$ cat src/rtl/key_scan_pkg.sv
// Shared types and constants for the key matrix scanner: FSM state encoding,
// code-width helper and auto-repeat timing.
package key_scan_pkg;

  typedef enum logic [2:0] {
    ST_IDLE,
    ST_SCAN,
    ST_DEBOUNCE,
    ST_HELD,
    ST_REL_DB
  } scan_state_e;

  localparam int REPEAT_FIRST_TICKS = 32;
  localparam int REPEAT_NEXT_TICKS  = 8;

  function automatic int kw_f(input int n);
    return (n < 2) ? 1 : $clog2(n);
  endfunction

endpackage

$ cat src/rtl/key_scan_tick.sv
// Free-running divider producing a one-clk scan tick every SCAN_DIV cycles.
module key_scan_tick #(
  parameter int SCAN_DIV = 100
) (
  input  logic clk,
  input  logic reset,
  output logic tick
);
  localparam int DW = $clog2(SCAN_DIV);
  localparam logic [DW-1:0] LAST = DW'(SCAN_DIV - 1);

  logic [DW-1:0] cnt_q, cnt_d;

  always_comb begin
    cnt_d = (cnt_q == LAST) ? '0 : cnt_q + DW'(1);
  end

  always_ff @(posedge clk) begin
    if (reset) cnt_q <= '0;
    else       cnt_q <= cnt_d;
  end

  assign tick = (cnt_q == LAST);

endmodule

$ cat src/rtl/key_matrix_scan.sv
// Single-key matrix scanner with press/release debounce and a 1-entry event buffer.
// Optional KEY_REPEAT_EN: auto-repeat press events while a key is held.
module key_matrix_scan
  import key_scan_pkg::*;
#(
  parameter int ROWS           = 4,
  parameter int COLS           = 4,
  parameter int SCAN_DIV       = 100,
  parameter int DEBOUNCE_TICKS = 16,
  localparam int KW            = kw_f(ROWS * COLS)
) (
  input  logic            clk,
  input  logic            reset,
  input  logic [ROWS-1:0] row,
  output logic [COLS-1:0] col,
  output logic            evt_valid,
  input  logic            evt_ready,
  output logic [KW-1:0]   evt_code,
  output logic            evt_press,
  output logic            key_down,
  output logic            ovf
);
  localparam int CW = kw_f(COLS);
  localparam int RW = kw_f(ROWS);
  localparam logic [7:0] DB_LAST = 8'(DEBOUNCE_TICKS);

  scan_state_e     state_q, state_d;
  logic [ROWS-1:0] row_s1_q, row_s2_q;
  logic [COLS-1:0] col_q, col_d;
  logic [CW-1:0]   cidx_q, cidx_d;
  logic [ROWS-1:0] pat_q, pat_d;
  logic [KW-1:0]   code_q, code_d;
  logic [7:0]      cnt_q, cnt_d;
  logic            evt_valid_q, evt_valid_d;
  logic [KW-1:0]   evt_code_q, evt_code_d;
  logic            evt_press_q, evt_press_d;
  logic            key_down_q, key_down_d;
  logic            ovf_q, ovf_d;
  logic            tick, all_high, gen_evt, gen_press;
  logic [RW-1:0]   low_r;
`ifdef KEY_REPEAT_EN
  logic [5:0]      rep_cnt_q, rep_cnt_d;
  logic            rep_first_q, rep_first_d;
`endif

  key_scan_tick #(.SCAN_DIV(SCAN_DIV)) u_tick (
    .clk   (clk),
    .reset (reset),
    .tick  (tick)
  );

  assign all_high = &row_s2_q;

  always_comb begin
    low_r = '0;
    for (int i = ROWS - 1; i >= 0; i--)
      if (!row_s2_q[i]) low_r = RW'(i);
  end

  always_comb begin
    state_d     = state_q;
    col_d       = col_q;
    cidx_d      = cidx_q;
    pat_d       = pat_q;
    code_d      = code_q;
    cnt_d       = cnt_q;
    key_down_d  = key_down_q;
    evt_valid_d = evt_valid_q;
    evt_code_d  = evt_code_q;
    evt_press_d = evt_press_q;
    ovf_d       = ovf_q;
    gen_evt     = 1'b0;
    gen_press   = 1'b0;
`ifdef KEY_REPEAT_EN
    rep_cnt_d   = rep_cnt_q;
    rep_first_d = rep_first_q;
`endif
    case (state_q)
      ST_IDLE: begin
        col_d = '0;
        if (tick && !all_high) begin
          state_d = ST_SCAN;
          cidx_d  = '0;
          col_d   = ~COLS'(1);
        end
      end
      ST_SCAN: if (tick) begin
        if (!all_high) begin
          pat_d   = row_s2_q;
          code_d  = KW'(int'(cidx_q) * ROWS + int'(low_r));
          cnt_d   = '0;
          state_d = ST_DEBOUNCE;
        end else if (cidx_q == CW'(COLS - 1)) begin
          state_d = ST_IDLE;
          col_d   = '0;
        end else begin
          cidx_d = cidx_q + CW'(1);
          col_d  = ~(COLS'(1) << (cidx_q + CW'(1)));
        end
      end
      ST_DEBOUNCE: if (tick) begin
        if (row_s2_q != pat_q) begin
          state_d = ST_IDLE;
          cnt_d   = '0;
          col_d   = '0;
        end else if (cnt_q + 8'd1 == DB_LAST) begin
          state_d    = ST_HELD;
          cnt_d      = '0;
          key_down_d = 1'b1;
          gen_evt    = 1'b1;
          gen_press  = 1'b1;
`ifdef KEY_REPEAT_EN
          rep_cnt_d   = '0;
          rep_first_d = 1'b1;
`endif
        end else begin
          cnt_d = cnt_q + 8'd1;
        end
      end
      // Only an all-released row pattern matters here; extra keys are ignored.
      ST_HELD: if (tick) begin
        if (all_high) begin
          state_d = ST_REL_DB;
          cnt_d   = '0;
        end else begin
`ifdef KEY_REPEAT_EN
          rep_cnt_d = rep_cnt_q + 6'd1;
          if (rep_cnt_q + 6'd1 == (rep_first_q ? 6'(REPEAT_FIRST_TICKS)
                                               : 6'(REPEAT_NEXT_TICKS))) begin
            rep_cnt_d   = '0;
            rep_first_d = 1'b0;
            gen_evt     = 1'b1;
            gen_press   = 1'b1;
          end
`endif
        end
      end
      ST_REL_DB: if (tick) begin
        if (!all_high) begin
          state_d = ST_HELD;
          cnt_d   = '0;
        end else if (cnt_q + 8'd1 == DB_LAST) begin
          state_d    = ST_IDLE;
          cnt_d      = '0;
          col_d      = '0;
          key_down_d = 1'b0;
          gen_evt    = 1'b1;
        end else begin
          cnt_d = cnt_q + 8'd1;
        end
      end
      default: begin
        state_d = ST_IDLE;
        col_d   = '0;
      end
    endcase

    // A slot frees up in the same cycle it is drained, so no bubble on reload.
    if (gen_evt) begin
      if (!evt_valid_q || evt_ready) begin
        evt_valid_d = 1'b1;
        evt_code_d  = code_q;
        evt_press_d = gen_press;
      end else begin
        ovf_d = 1'b1;
      end
    end else if (evt_valid_q && evt_ready) begin
      evt_valid_d = 1'b0;
    end
  end

  always_ff @(posedge clk) begin
    if (reset) begin
      row_s1_q    <= '1;
      row_s2_q    <= '1;
      state_q     <= ST_IDLE;
      col_q       <= '0;
      cidx_q      <= '0;
      pat_q       <= '1;
      code_q      <= '0;
      cnt_q       <= '0;
      key_down_q  <= 1'b0;
      evt_valid_q <= 1'b0;
      evt_code_q  <= '0;
      evt_press_q <= 1'b0;
      ovf_q       <= 1'b0;
`ifdef KEY_REPEAT_EN
      rep_cnt_q   <= '0;
      rep_first_q <= 1'b1;
`endif
    end else begin
      row_s1_q    <= row;
      row_s2_q    <= row_s1_q;
      state_q     <= state_d;
      col_q       <= col_d;
      cidx_q      <= cidx_d;
      pat_q       <= pat_d;
      code_q      <= code_d;
      cnt_q       <= cnt_d;
      key_down_q  <= key_down_d;
      evt_valid_q <= evt_valid_d;
      evt_code_q  <= evt_code_d;
      evt_press_q <= evt_press_d;
      ovf_q       <= ovf_d;
`ifdef KEY_REPEAT_EN
      rep_cnt_q   <= rep_cnt_d;
      rep_first_q <= rep_first_d;
`endif
    end
  end

  assign col       = col_q;
  assign evt_valid = evt_valid_q;
  assign evt_code  = evt_code_q;
  assign evt_press = evt_press_q;
  assign key_down  = key_down_q;
  assign ovf       = ovf_q;

endmodule

$ cat config.mk
export PLATFORM = asap7
export DESIGN_NAME = key_matrix_scan
export DESIGN_NICKNAME = d
export VERILOG_FILES = /design/src/rtl/key_scan_pkg.sv /design/src/rtl/key_scan_tick.sv /design/src/rtl/key_matrix_scan.sv
export SDC_FILE = /design/constraint.sdc
export NUM_CORES = 1
export LEC_CHECK = 0
export ABC_AREA = 1
export BUFFER_PORTS_ARGS = -buffer_cell BUFx2_ASAP7_75t_R
export CAP_MARGIN = 20
export CELL_PAD_IN_SITES_DETAIL_PLACEMENT = 0
export CELL_PAD_IN_SITES_GLOBAL_PLACEMENT = 2
export CORE_MARGIN = 1
export CORE_UTILIZATION = 40
export CORNER = TC
export CTS_BUF_LIST = BUFx4_ASAP7_75t_R BUFx8_ASAP7_75t_R BUFx16f_ASAP7_75t_R
export CTS_CLUSTER_SIZE = 8
export DETAILED_ROUTE_END_ITERATION = 10
export PLACE_DENSITY = 0.88
export SLEW_MARGIN = 5
export SYNTH_ARGS = -nofsm -noshare
export SYNTH_HDL_FRONTEND = slang
export SYNTH_SLANG_ARGS = --single-unit
$ cat constraint.sdc
# times in ps, capacitances in fF
create_clock -name clk -period 400 [get_ports clk]
set_clock_uncertainty 15 [all_clocks]
set_input_delay 40 -clock clk [delete_from_list [all_inputs] [get_ports clk]]
set_output_delay 40 -clock clk [all_outputs]
set_load 1 [all_outputs]
==> summary.txt, run 1 <==
Detailed routing
  • M3 Wirelength: 300 um
  • Vias: 2505
  • WL M4: 33 um
  • Antenna-violating nets left: 0
  • DRC: 0
  • Wirelength per Cell: 1.50 um
  • Drt initial violations: 56
  • TritonRoute pass-1 iters: 3
  • Vias per cell: 5.96
  • M2 WL: 281 um
  • Total Wirelength: 630 um

Timing
  • Final Max Tran Viols: 0
  • RSZ-0062 raised after global routing: no
  • Hold Violations, Final: 0
  • Tmin final: 333 ps
  • Worst Slack Setup Final: 66.7 ps
  • Setup TNS: 0 ps
  • Final setup vio count: 0
  • Rel. slew slack: 68.0%
  • Worst-margin pin slew: 102 ps
  • Tcrit/Tclk final: 83.3%
  • Max frequency: 3000 MHz

Global route
  • Number of global-route vias before repair: 2328
  • Largest net degree at the start of global routing: 21
  • Gr usage total: 5.85%
  • First-pass GRT wire length: 1060 um
  • Gr ovfl total: 0

Worst setup path
  • CP top delay family: simple AND/OR/NAND/NOR gates
  • Setup crit end kind: register
  • Critical path required time: 429 ps
  • WP data arrival: 362 ps
  • R2R Path Start: state_q[1]
  • CP Class: reg2reg
  • Slowest-stage cell, CP: DFFHQNx1
  • Crit start category: register
  • CP Max Fanout: 12
  • Critical path's most frequent cell: AOI21x1
  • Crit. Startpoint: state_q[1]
  • Max incr delay on CP: 74 ps
  • Buf/Inv on CP: 3
  • Cell breakdown of the critical path: INVx2, AND3x1, NOR2x2, NAND2x1, AOI21x1, INVx2, AOI21x1, BUFx3, OR2x2, AOI21x1

Synth
  • Largest family of logic cells by synthesized area: simple AND/OR/NAND/NOR gates
  • Yosys warns: 1
  • Syn nets: 325
  • Compound-cell area share of the yosys netlist: 22.7%
  • Post-synthesis xor/xnor area fraction: 2.85%
  • Cells after synthesis: 318
  • Post-synthesis cell type count: 29
  • FF+latch count, synth: 48
  • Mapped Area: 39.5 sq um
  • Adder-Cell Fraction of Synth Area: 0%
  • Synth top area share: 35.5%
  • Post-synthesis simple-gate area fraction: 30.8%
  • Mapped Avg Cell Area: 0.124 sq um
  • Leading area contributor after synthesis: DFFHQNx1
  • Synth area leaders: DFFHQNx1 (35%), OAI21x1 (8.3%), NAND2x1 (7.5%)
  • Register area share after synthesis: 35.5%

Power
  • Power Total: 0.314 mW
  • Switch Pwr: 0.0988 mW
  • Gate power share: 22.6%
  • Share of total power in the clock network: 27.6%
  • Sequential share of power: 49.8%
  • P_int: 0.215 mW
  • Power per cell area: 7120 mW/mm^2
  • Peak supply drop: 0.00201 V
  • Pleak: 40.0 nW
  • Sw frac: 31.5%

Floorplan
  • Core Box Area: 96.1 sq um
  • Starting Density: 41.1%
  • Die width: 11.9 um
  • Die height: 11.9 um
  • Number of placed I/O pins: 19
  • Die ar.: 142 sq um
  • Rows: 36

Place
  • GP Congestion: 0.546
  • IO buf count: 18
  • Detailed placement HPWL: 488 um
  • Cell total after placement: 406
  • Worst slack at placement: 70.9 ps

Final layout
  • Post-Layout Cell Count: 420
  • Fillers: 491
  • Nets: 355
  • # diodes: 0
  • Most frequent cells in the layout: INVx1 (53), DFFHQNx1 (48), NAND2x1 (34)
  • Share of layout cells above drive strength 1: 27.3%
  • Most common cell after layout, fill and taps aside: INVx1
  • Area grow syn2layout: 11.8%
  • Fin util: 45.9%

Clock tree
  • Later-pin clock latency in the skew report: 59 ps
  • CTS Root Cell: BUFx4
  • Setup bufs post-CTS: 0
  • CTS H-tree depth: 2
  • Clk pin slew, worst setup/hold paths: 29 ps
  • CTS tree: done
  • Cts bufs inserted: 5
  • CTS Sinks: 48
  • Longest Clk Path Bufs: 2

Min path
  • Worst Hold Launch: row[1]
  • Worst min path class: in2reg

Outcome
  • Status: complete, no violations

Flow run
  • Max-cap violation count: 0
-- worst reg2reg max path, delay by kind of cell (launching register included) --
family                 cells  stage delay (ps)
AND/OR/NAND/NOR            4              104
buffers and inverters      3               83
flip-flops                 1               74
AO/OA/AOI/OAI              3               44
-- final timing paths --
path / end / slack, ps / cells past startpoint
worst max-delay path: cnt_q[7] / 67 / 10
worst min-delay path: row_s1_q[1] / 2 / 3
worst min register to register: row_s2_q[3] / 31 / 1
worst max register to register: cnt_q[7] / 67 / 10
-- power groups by stage --
stage	logic, mW	registers, mW	clock network (mW)
2_1_floorplan	0.0623	0.162	0
3_3_place_gp	0.0701	0.163	0
3_5_place_dp	0.0700	0.162	0
4_1_cts	0.0710	0.156	0.0891
5_1_grt	0.0746	0.157	0.0928
6_report	0.0709	0.156	0.0868
-- through the flow --
stage                     hold WS [ps]  cell area, sq um
after floorplan                   30.7              39.5
after CTS                         1.34              43.9
after global placement            31.7              42.7
final                             1.95              44.1
after detailed placement          31.6              42.7
after global routing            0.0959              44.1
-- synth_stat cells --
master	n
NOR3x1	3
OA211x2	3
AND4x1	1
NAND2x2	4
AOI211x1	3
OR2x2	6
OAI21x1	28
OA21x2	8
NAND2x1	34
INVx3	1
BUFx6f	1
AO21x1	13
INVx2	7
AOI21x1	22
NAND3x1	9
AND3x4	1
BUFx2	4
OR4x1	1
AND2x2	13
AND3x1	10
AO22x1	1
INVx1	53
NOR2x2	10
NOR2x1	24
XOR2x2	3
DFFHQNx1	48
OR3x1	2
XNOR2x2	4
OAI22x1	1
-- layer usage --
| layer | GRT usage [%] | share of wire (%) | up-vias |
|---|---|---|---|
| M1 | - | - | 1062 |
| M2 | 14.1 | 45 | 1342 |
| M3 | 11.5 | 48 | 81 |
| M4 | 1.58 | 5.2 | 20 |
| M5 | 1.28 | 2.2 | 0 |
| M6 | 0 | 0 | 0 |
| M7 | 0 | 0 | - |
-- layout make-up --
| class | instances | area, sq um | share of cell area, % |
|---|---|---|---|
| multi-input cells | 204 | 22.2 | 50.4 |
| flip-flops and latches | 48 | 14.0 | 31.7 |
| inverters | 61 | 2.80 | 6.35 |
| well taps | 72 | 2.10 | 4.76 |
| repair buffers | 28 | 2.08 | 4.73 |
| clock buffers | 6 | 0.831 | 1.88 |
| clock inverters | 1 | 0.0583 | 0.132 |
-- state kept, by name, summed over array words and instances, names as in the netlist, 2 cells and up --
| signal | flops |
|---|---|
| cidx_q | 2 |
| cnt_q | 8 |
| code_q | 4 |
| col | 4 |
| evt_code | 4 |
| pat_q | 4 |
| row_s1_q | 4 |
| row_s2_q | 4 |
| state_q | 3 |
| u_tick.cnt_q | 7 |
-- logic make-up after synthesis --
family / count (synthesis)
AO/OA/AOI/OAI: 79
XOR/XNOR: 7
buffers and inverters: 66
flip-flops: 48
AND/OR/NAND/NOR: 118
-- repair_timing --
action	4_1_cts	5_1_grt
gates resized for setup	0	0
endpoints found under the hold margin	5	2
hold buffers	5	2
(Power assumes the default switching activity.)
==> inputs of run 2 (changes only) <==
--- a/config.mk
+++ b/config.mk
@@ -11,12 +11,12 @@
 export CELL_PAD_IN_SITES_DETAIL_PLACEMENT = 0
 export CELL_PAD_IN_SITES_GLOBAL_PLACEMENT = 2
 export CORE_MARGIN = 1
-export CORE_UTILIZATION = 40
+export CORE_UTILIZATION = 36
 export CORNER = TC
 export CTS_BUF_LIST = BUFx4_ASAP7_75t_R BUFx8_ASAP7_75t_R BUFx16f_ASAP7_75t_R
 export CTS_CLUSTER_SIZE = 8
 export DETAILED_ROUTE_END_ITERATION = 10
-export PLACE_DENSITY = 0.88
+export PLACE_DENSITY = 0.84
 export SLEW_MARGIN = 5
 export SYNTH_ARGS = -nofsm -noshare
 export SYNTH_HDL_FRONTEND = slang
==> constraint.sdc (replaced) <==
# times in ps, capacitances in fF
create_clock -name clk -period 280 [get_ports clk]
set_clock_uncertainty 15 [all_clocks]
set_input_delay 28 -clock clk [delete_from_list [all_inputs] [get_ports clk]]
set_output_delay 28 -clock clk [all_outputs]
set_load 1 [all_outputs]
==> run 2 against run 1 <==
Net effect:
- the run now ends with negative setup slack unresolved
- count of clock-buffer cells in the layout up 2
- via count up 8.7%
- clock power up 85%
- global-route usage down 0.055 points
- core utilization up 2.2 points
- sequential share of layout area down 4.5 points
- routed wire length up 8.1%
- largest power group unchanged
==> summary.txt, run 2 (same netlist as run 1, synthesis figures left out) <==
Final layout
  • Area grow syn2layout: 30.3% (was 11.8%)
  • Max reg flops: 8 (unchanged)
  • # diodes: 0 (unchanged)
  • Most common cell after layout, fill and taps aside: BUFx3 (was INVx1)
  • Final Cell Area: 51.4 sq um (was 44.1 sq um)
  • Share of layout cells above drive strength 1: 41.2% (was 27.3%)
  • Most frequent cells in the layout: BUFx3 (61), INVx1 (50), DFFHQNx1 (48) (was INVx1 (53), DFFHQNx1 (48), NAND2x1 (34))
  • Largest Register: cnt_q (unchanged)
  • Largest regs: cnt_q (8), u_tick.cnt_q (7) (unchanged)
  • Post-Layout Cell Count: 493 (was 420)
  • Nets: 423 (was 355)

Clock tree
  • CTS Root Cell: BUFx4 (unchanged)
  • Cts bufs inserted: 5 (unchanged)
  • Clk pin slew, worst setup/hold paths: 30 ps (was 29 ps)
  • CTS H-tree depth: 2 (unchanged)
  • CTS tree: done (unchanged)
  • Longest Clk Path Bufs: 2 (unchanged)
  • CTS Sinks: 48 (unchanged)
  • Later-pin clock latency in the skew report: 59 ps (about the same)

Global route
  • Largest net degree at the start of global routing: 24 (was 21)
  • Gr usage total: 5.79% (was 5.85%)
  • Gr ovfl total: 0 (unchanged)
  • First-pass GRT wire length: 1170 um (was 1060 um)
  • Number of global-route vias before repair: 2710 (was 2328)

Timing
  • RSZ-0062 raised after global routing: yes (was no)
  • Worst-margin pin slew: 91.6 ps (was 102 ps)
  • Rel. slew slack: 71.4% (was 68.0%)
  • Tcrit/Tclk final: 105% (was 83.3%)
  • Hold Violations, Final: 0 (unchanged)
  • Tmin final: 295 ps (was 333 ps)
  • Setup TNS: -186 ps (was 0 ps)
  • Max frequency: 3390 MHz (was 3000 MHz)
  • Final setup vio count: 22 (was 0)
  • Worst Slack Setup Final: -14.9 ps (was 66.7 ps)
  • Final Max Tran Viols: 0 (unchanged)

Floorplan
  • Die ar.: 155 sq um (was 142 sq um)
  • Die width: 12.5 um (was 11.9 um)
  • Number of placed I/O pins: 19 (unchanged)
  • Rows: 38 (was 36)
  • Die height: 12.5 um (was 11.9 um)
  • Starting Density: 36.9% (was 41.1%)
  • Core Box Area: 107 sq um (was 96.1 sq um)

Flow run
  • Max-cap violation count: 0 (unchanged)

Detailed routing
  • Drt initial violations: 29 (was 56)
  • M3 Wirelength: 345 um (was 300 um)
  • Antenna-violating nets left: 0 (unchanged)
  • Total Wirelength: 681 um (was 630 um)
  • TritonRoute pass-1 iters: 3 (unchanged)
  • Wirelength per Cell: 1.38 um (was 1.50 um)
  • WL M4: 27 um (was 33 um)
  • DRC: 0 (unchanged)
  • M2 WL: 295 um (was 281 um)
  • Vias: 2724 (was 2505)
  • Vias per cell: 5.53 (was 5.96)

Min path
  • Hold depth: 4 (was 3)
  • Worst Hold Launch: evt_ready (was row[1])
  • Worst hold endpoint: evt_valid (was row_s1_q[1])
  • Worst min path class: in2reg (unchanged)

Place
  • Cell total after placement: 462 (was 406)
  • GP Congestion: 0.538 (was 0.546)
  • Placed Area: 47.7 sq um (was 42.7 sq um)
  • Detailed placement HPWL: 523 um (was 488 um)
  • Worst slack at placement: -15.4 ps (was 70.9 ps)
  • IO buf count: 18 (unchanged)

Worst setup path
  • RR Endpoint: cnt_q[7] (unchanged)
  • R2R cell count: 10 (unchanged)
  • Reg2reg setup slack: -15 ps (was 67 ps)
  • WP data arrival: 325 ps (was 362 ps)
  • CP Max Fanout: 6 (was 12)
  • Crit start category: register (unchanged)
  • Setup crit end kind: register (unchanged)
  • R2R Path Start: state_q[0] (was state_q[1])
  • Critical path required time: 310 ps (was 429 ps)
  • CP Class: reg2reg (unchanged)

Power
  • Power per cell area: 10200 mW/mm^2 (was 7120 mW/mm^2)
  • Peak supply drop: 0.00285 V (was 0.00201 V)
  • Pleak: 55.1 nW (was 40.0 nW)

Outcome
  • Violated checks: negative setup slack
  • Status: finished with violations (was complete, no violations)
==> run 2: changes by cell type in the layout (fill, tap and decap cells not counted), sizes merged <==
cell	before	now
BUF	34	103
NAND2	38	39
INV	62	61
==> run 2: critical path: stages, from the launching register on <==
cell,delay [ps]
DFFHQNx1,67
BUFx3,26
AND3x4,28
NOR2x2,14
NAND2x1,16
AOI21x1,15
INVx2,15
AOI21x1,22
BUFx6f,27
OR2x2,24
AOI21x1,11
==> run 2: repair_timing <==
action,4_1_cts,5_1_grt
endpoints found under the setup margin,24,31
pin swaps,23,27
cloned,1,1
setup buffers,6,6
hold endpoints to repair,5,0
resized for setup,7,5
hold buffers,9,0
==> run 2: final cells by class <==
| cell class | instances | area [sq um] |
|---|---|---|
| fill | 588 | 55.5 |
| multi-input combinational | 205 | 22.7 |
| sequential | 48 | 14.0 |
| timing repair buffer | 95 | 8.33 |
| inverter | 61 | 2.86 |
| tap | 76 | 2.22 |
| clock buffer | 8 | 1.33 |
==> run 2: power breakdown <==
group / internal [mW] / switching, mW / total (mW)
clock network: 0.0925 / 0.0686 / 0.161
logic: 0.0625 / 0.0782 / 0.141
registers: 0.215 / 0.00569 / 0.221
total: 0.370 / 0.153 / 0.523
==> run 2: worst max-delay path by stage <==
stage | from | end | slack, ps | cells past startpoint
2_1_floorplan | state_q[1] | cnt_q[2] | -21 | 10
3_3_place_gp | state_q[0] | evt_code[2] | -10 | 8
3_5_place_dp | state_q[2] | cnt_q[0] | -15 | 10
4_1_cts | state_q[0] | col[1] | -10 | 10
5_1_grt | state_q[0] | cnt_q[7] | -25 | 10
6_report | state_q[0] | cnt_q[7] | -15 | 10
==> run 2: layer usage <==
metal  vias to the layer above  global-route usage, %  share of wire, %
M1                        1200                      -                 -
M2                        1447                   13.0                43
M3                          58                   12.4                51
M4                          19                   1.54               4.0
M5                           0                   1.14               1.9
M6                           0                      0                 0
M7                           -                      0                 0
==> run 2: metrics by stage <==
stage	power, mW	hold WS, ps	util [%]
3_3_place_gp	0.356	30.8	44.6
3_5_place_dp	0.357	31.4	44.6
2_1_floorplan	0.320	23.1	-
4_1_cts	0.524	1.59	47.3
6_report	0.523	1.95	48.1
5_1_grt	0.540	2.13	48.1
==> inputs of run 3 (changes only) <==
--- a/config.mk
+++ b/config.mk
@@ -9,9 +9,9 @@
 export BUFFER_PORTS_ARGS = -buffer_cell BUFx2_ASAP7_75t_R
 export CAP_MARGIN = 20
 export CELL_PAD_IN_SITES_DETAIL_PLACEMENT = 0
-export CELL_PAD_IN_SITES_GLOBAL_PLACEMENT = 2
+export CELL_PAD_IN_SITES_GLOBAL_PLACEMENT = 1
 export CORE_MARGIN = 1
-export CORE_UTILIZATION = 36
+export CORE_UTILIZATION = 43
 export CORNER = TC
 export CTS_BUF_LIST = BUFx4_ASAP7_75t_R BUFx8_ASAP7_75t_R BUFx16f_ASAP7_75t_R
 export CTS_CLUSTER_SIZE = 8
==> run 3 against run 2 <==
Net effect:
- the run still ends with negative setup slack unresolved
- register-to-register slack better by 7 ps
- first-iteration DRC count grew to 2.8 times the previous value
- routed wire length is 1.0% higher
- via count is 3.0% higher
- count of clock-buffer cells in the layout stayed put
- sequential cell count stayed put
- total power is 0.47% lower
- cell count is 0.61% lower
- clock power hardly changed
- die area is 14% lower
- core utilization is 9.5 points higher
- combinational power hardly changed
==> summary.txt, run 3 (same netlist as run 1, synthesis figures left out) <==
Outcome
  • Status: finished with violations (unchanged)
  • Violated checks: negative setup slack (unchanged)

Timing
  • Rel. slew slack: 73.0% (was 71.4%)
  • Final setup vio count: 19 (was 22)
  • Max frequency: 3480 MHz (was 3390 MHz)
  • Worst Slack Setup Final: -7.41 ps (was -14.9 ps)
  • Final Max Tran Viols: 0 (unchanged)
  • Setup TNS: -61.2 ps (was -186 ps)
  • Worst-margin pin slew: 86.4 ps (was 91.6 ps)
  • Hold Violations, Final: 0 (unchanged)
  • Tcrit/Tclk final: 103% (was 105%)
  • RSZ-0062 raised after global routing: yes (unchanged)
  • Tmin final: 287 ps (was 295 ps)

Final layout
  • Fillers: 460 (was 588)
  • Nets: 426 (was 423)
  • Most frequent cells in the layout: BUFx3 (66), INVx1 (52), DFFHQNx1 (48) (was BUFx3 (61), INVx1 (50), DFFHQNx1 (48))
  • # diodes: 0 (unchanged)
  • Largest Register: cnt_q (unchanged)
  • Max reg flops: 8 (unchanged)
  • Area occupied by registers: 14.0 sq um (unchanged)
  • Multi-input logic area: 23.0 sq um (was 22.7 sq um)
  • Area grow syn2layout: 31.2% (was 30.3%)
  • Final Cell Area: 51.7 sq um (was 51.4 sq um)
  • Most common cell after layout, fill and taps aside: BUFx3 (unchanged)
  • Share of layout cells above drive strength 1: 41.7% (was 41.2%)
  • Post-Layout Cell Count: 490 (was 493)
  • Largest regs: cnt_q (8), u_tick.cnt_q (7) (unchanged)

Worst setup path
  • Levels on crit path: 10 (unchanged)
  • Cell breakdown of the critical path: BUFx3, AND3x4, NOR2x2, NAND2x1, AOI21x1, INVx2, AOI21x1, BUFx6f, OR2x2, AOI21x1 (unchanged)
  • Crit start category: register (unchanged)
  • Crit. Startpoint: state_q[0] (unchanged)
  • CP top delay family: simple AND/OR/NAND/NOR gates (unchanged)
  • Critical path's most frequent cell: AOI21x1 (unchanged)
  • Slowest-stage cell, CP: DFFHQNx1 (unchanged)
  • Setup crit end kind: register (unchanged)
  • Buf/Inv on CP: 3 (unchanged)
  • Critical path required time: 309 ps (was 310 ps)
  • WP data arrival: 316 ps (was 325 ps)
  • CP Max Fanout: 8 (was 6)
  • R2R Path Start: state_q[0] (unchanged)
  • R2R cell count: 10 (unchanged)
  • Max incr delay on CP: 62 ps (was 67 ps)
  • CP Class: reg2reg (unchanged)

Detailed routing
  • Total Wirelength: 688 um (was 681 um)
  • M2 WL: 290 um (was 295 um)
  • Antenna-violating nets left: 0 (unchanged)
  • WL M4: 37 um (was 27 um)
  • Drt initial violations: 81 (was 29)
  • Wirelength per Cell: 1.40 um (was 1.38 um)
  • M3 Wirelength: 349 um (was 345 um)
  • TritonRoute pass-1 iters: 3 (unchanged)
  • DRC: 0 (unchanged)
  • Vias: 2807 (was 2724)
  • Vias per cell: 5.73 (was 5.53)

Clock tree
  • CTS Root Cell: BUFx4 (unchanged)
  • CTS H-tree depth: 2 (unchanged)
  • CTS tree: done (unchanged)
  • CTS Sinks: 48 (unchanged)
  • Cts bufs inserted: 5 (unchanged)
  • Later-pin clock latency in the skew report: 59 ps (about the same)
  • Clk pin slew, worst setup/hold paths: 29 ps (was 30 ps)
  • Longest Clk Path Bufs: 2 (unchanged)

Global route
  • Largest net degree at the start of global routing: 21 (was 24)
  • Gr usage total: 6.51% (was 5.79%)
  • Gr ovfl total: 0 (unchanged)
  • M3 GRT Util: 13.6% (was 12.4%)
  • First-pass GRT wire length: 1160 um (was 1170 um)
  • M4 global-route usage: 1.61% (was 1.54%)
  • Number of global-route vias before repair: 2673 (was 2710)
  • Gr busiest metal: M2 (unchanged)
  • M2 usage: 15.2% (was 13.0%)

Floorplan
  • Die width: 11.6 um (was 12.5 um)
  • Core Box Area: 89.8 sq um (was 107 sq um)
  • Die height: 11.6 um (was 12.5 um)
  • Rows: 35 (was 38)
  • Number of placed I/O pins: 19 (unchanged)
  • Die ar.: 134 sq um (was 155 sq um)
  • Starting Density: 43.9% (was 36.9%)

Place
  • Detailed placement HPWL: 527 um (was 523 um)
  • GP Congestion: 0.560 (was 0.538)
  • Cell total after placement: 456 (was 462)
  • Placed Area: 47.4 sq um (was 47.7 sq um)
  • IO buf count: 18 (unchanged)

Min path
  • Worst Hold Launch: evt_ready (unchanged)
  • Worst min path class: in2reg (unchanged)
  • Hold depth: 4 (unchanged)

Flow run
  • Max-cap violation count: 0 (unchanged)

Power
  • Power per cell area: 10100 mW/mm^2 (was 10200 mW/mm^2)
  • Peak supply drop: 0.00383 V (was 0.00285 V)
  • Pleak: 56.1 nW (was 55.1 nW)
run 3: path summary, 6_finish.rpt:
kind	endpoint	slack, ps
min	evt_valid	3
min reg2reg	row_s2_q[0]	29
max	cnt_q[7]	-7
max reg2reg	cnt_q[7]	-7
run 3: layer usage:
| layer | part of all wire [%] | vias up |
|---|---|---|
| M7 | 0 | - |
| M6 | 0 | 0 |
| M5 | 1.6 | 0 |
| M4 | 5.4 | 15 |
| M3 | 51 | 83 |
| M2 | 42 | 1505 |
| M1 | - | 1204 |
run 3: layout make-up:
type                            instances  share of cell area (%)
Multi-Input combinational cell        204                    44.5
Timing Repair Buffer                   99                    16.5
Tap cell                               70                    3.94
Inverter                               61                    5.47
Clock buffer                            8                    2.56
Sequential cell                        48                    27.0
run 3: tightest hold or removal path, delay by kind of cell:
kind / cells / cell delay, ps
AO/OA/AOI/OAI: 1 / 24
buffers and inverters: 2 / 31
AND/OR/NAND/NOR: 1 / 11
run 3: per-stage QoR:
stage	setup WS, ps	total power, mW	utilization, %	hold slack [ps]
after floorplan	-21.1	0.320	-	23.1
after global placement	-11.3	0.355	52.8	32.4
after detailed placement	-11.8	0.356	52.8	31.6
after CTS	-12.8	0.517	55.8	2.25
after global routing	-17.3	0.535	57.6	1.53
final	-7.41	0.520	57.6	3.20
run 3: repair_timing:
item                       CTS  global route
setup endpoints to repair   26            28
hold buffers                10             0
setup buffers                6            10
pin swaps                   16            28
gates resized for setup      3            11
hold endpoints to repair     7             0
run 3: where the power goes:
| part | switching (mW) | internal [mW] | total (mW) |
|---|---|---|---|
| Clock | 0.0692 | 0.0926 | 0.162 |
| Sequential | 0.00564 | 0.215 | 0.221 |
| Combinational | 0.0773 | 0.0604 | 0.138 |
| Total | 0.152 | 0.368 | 0.520 |
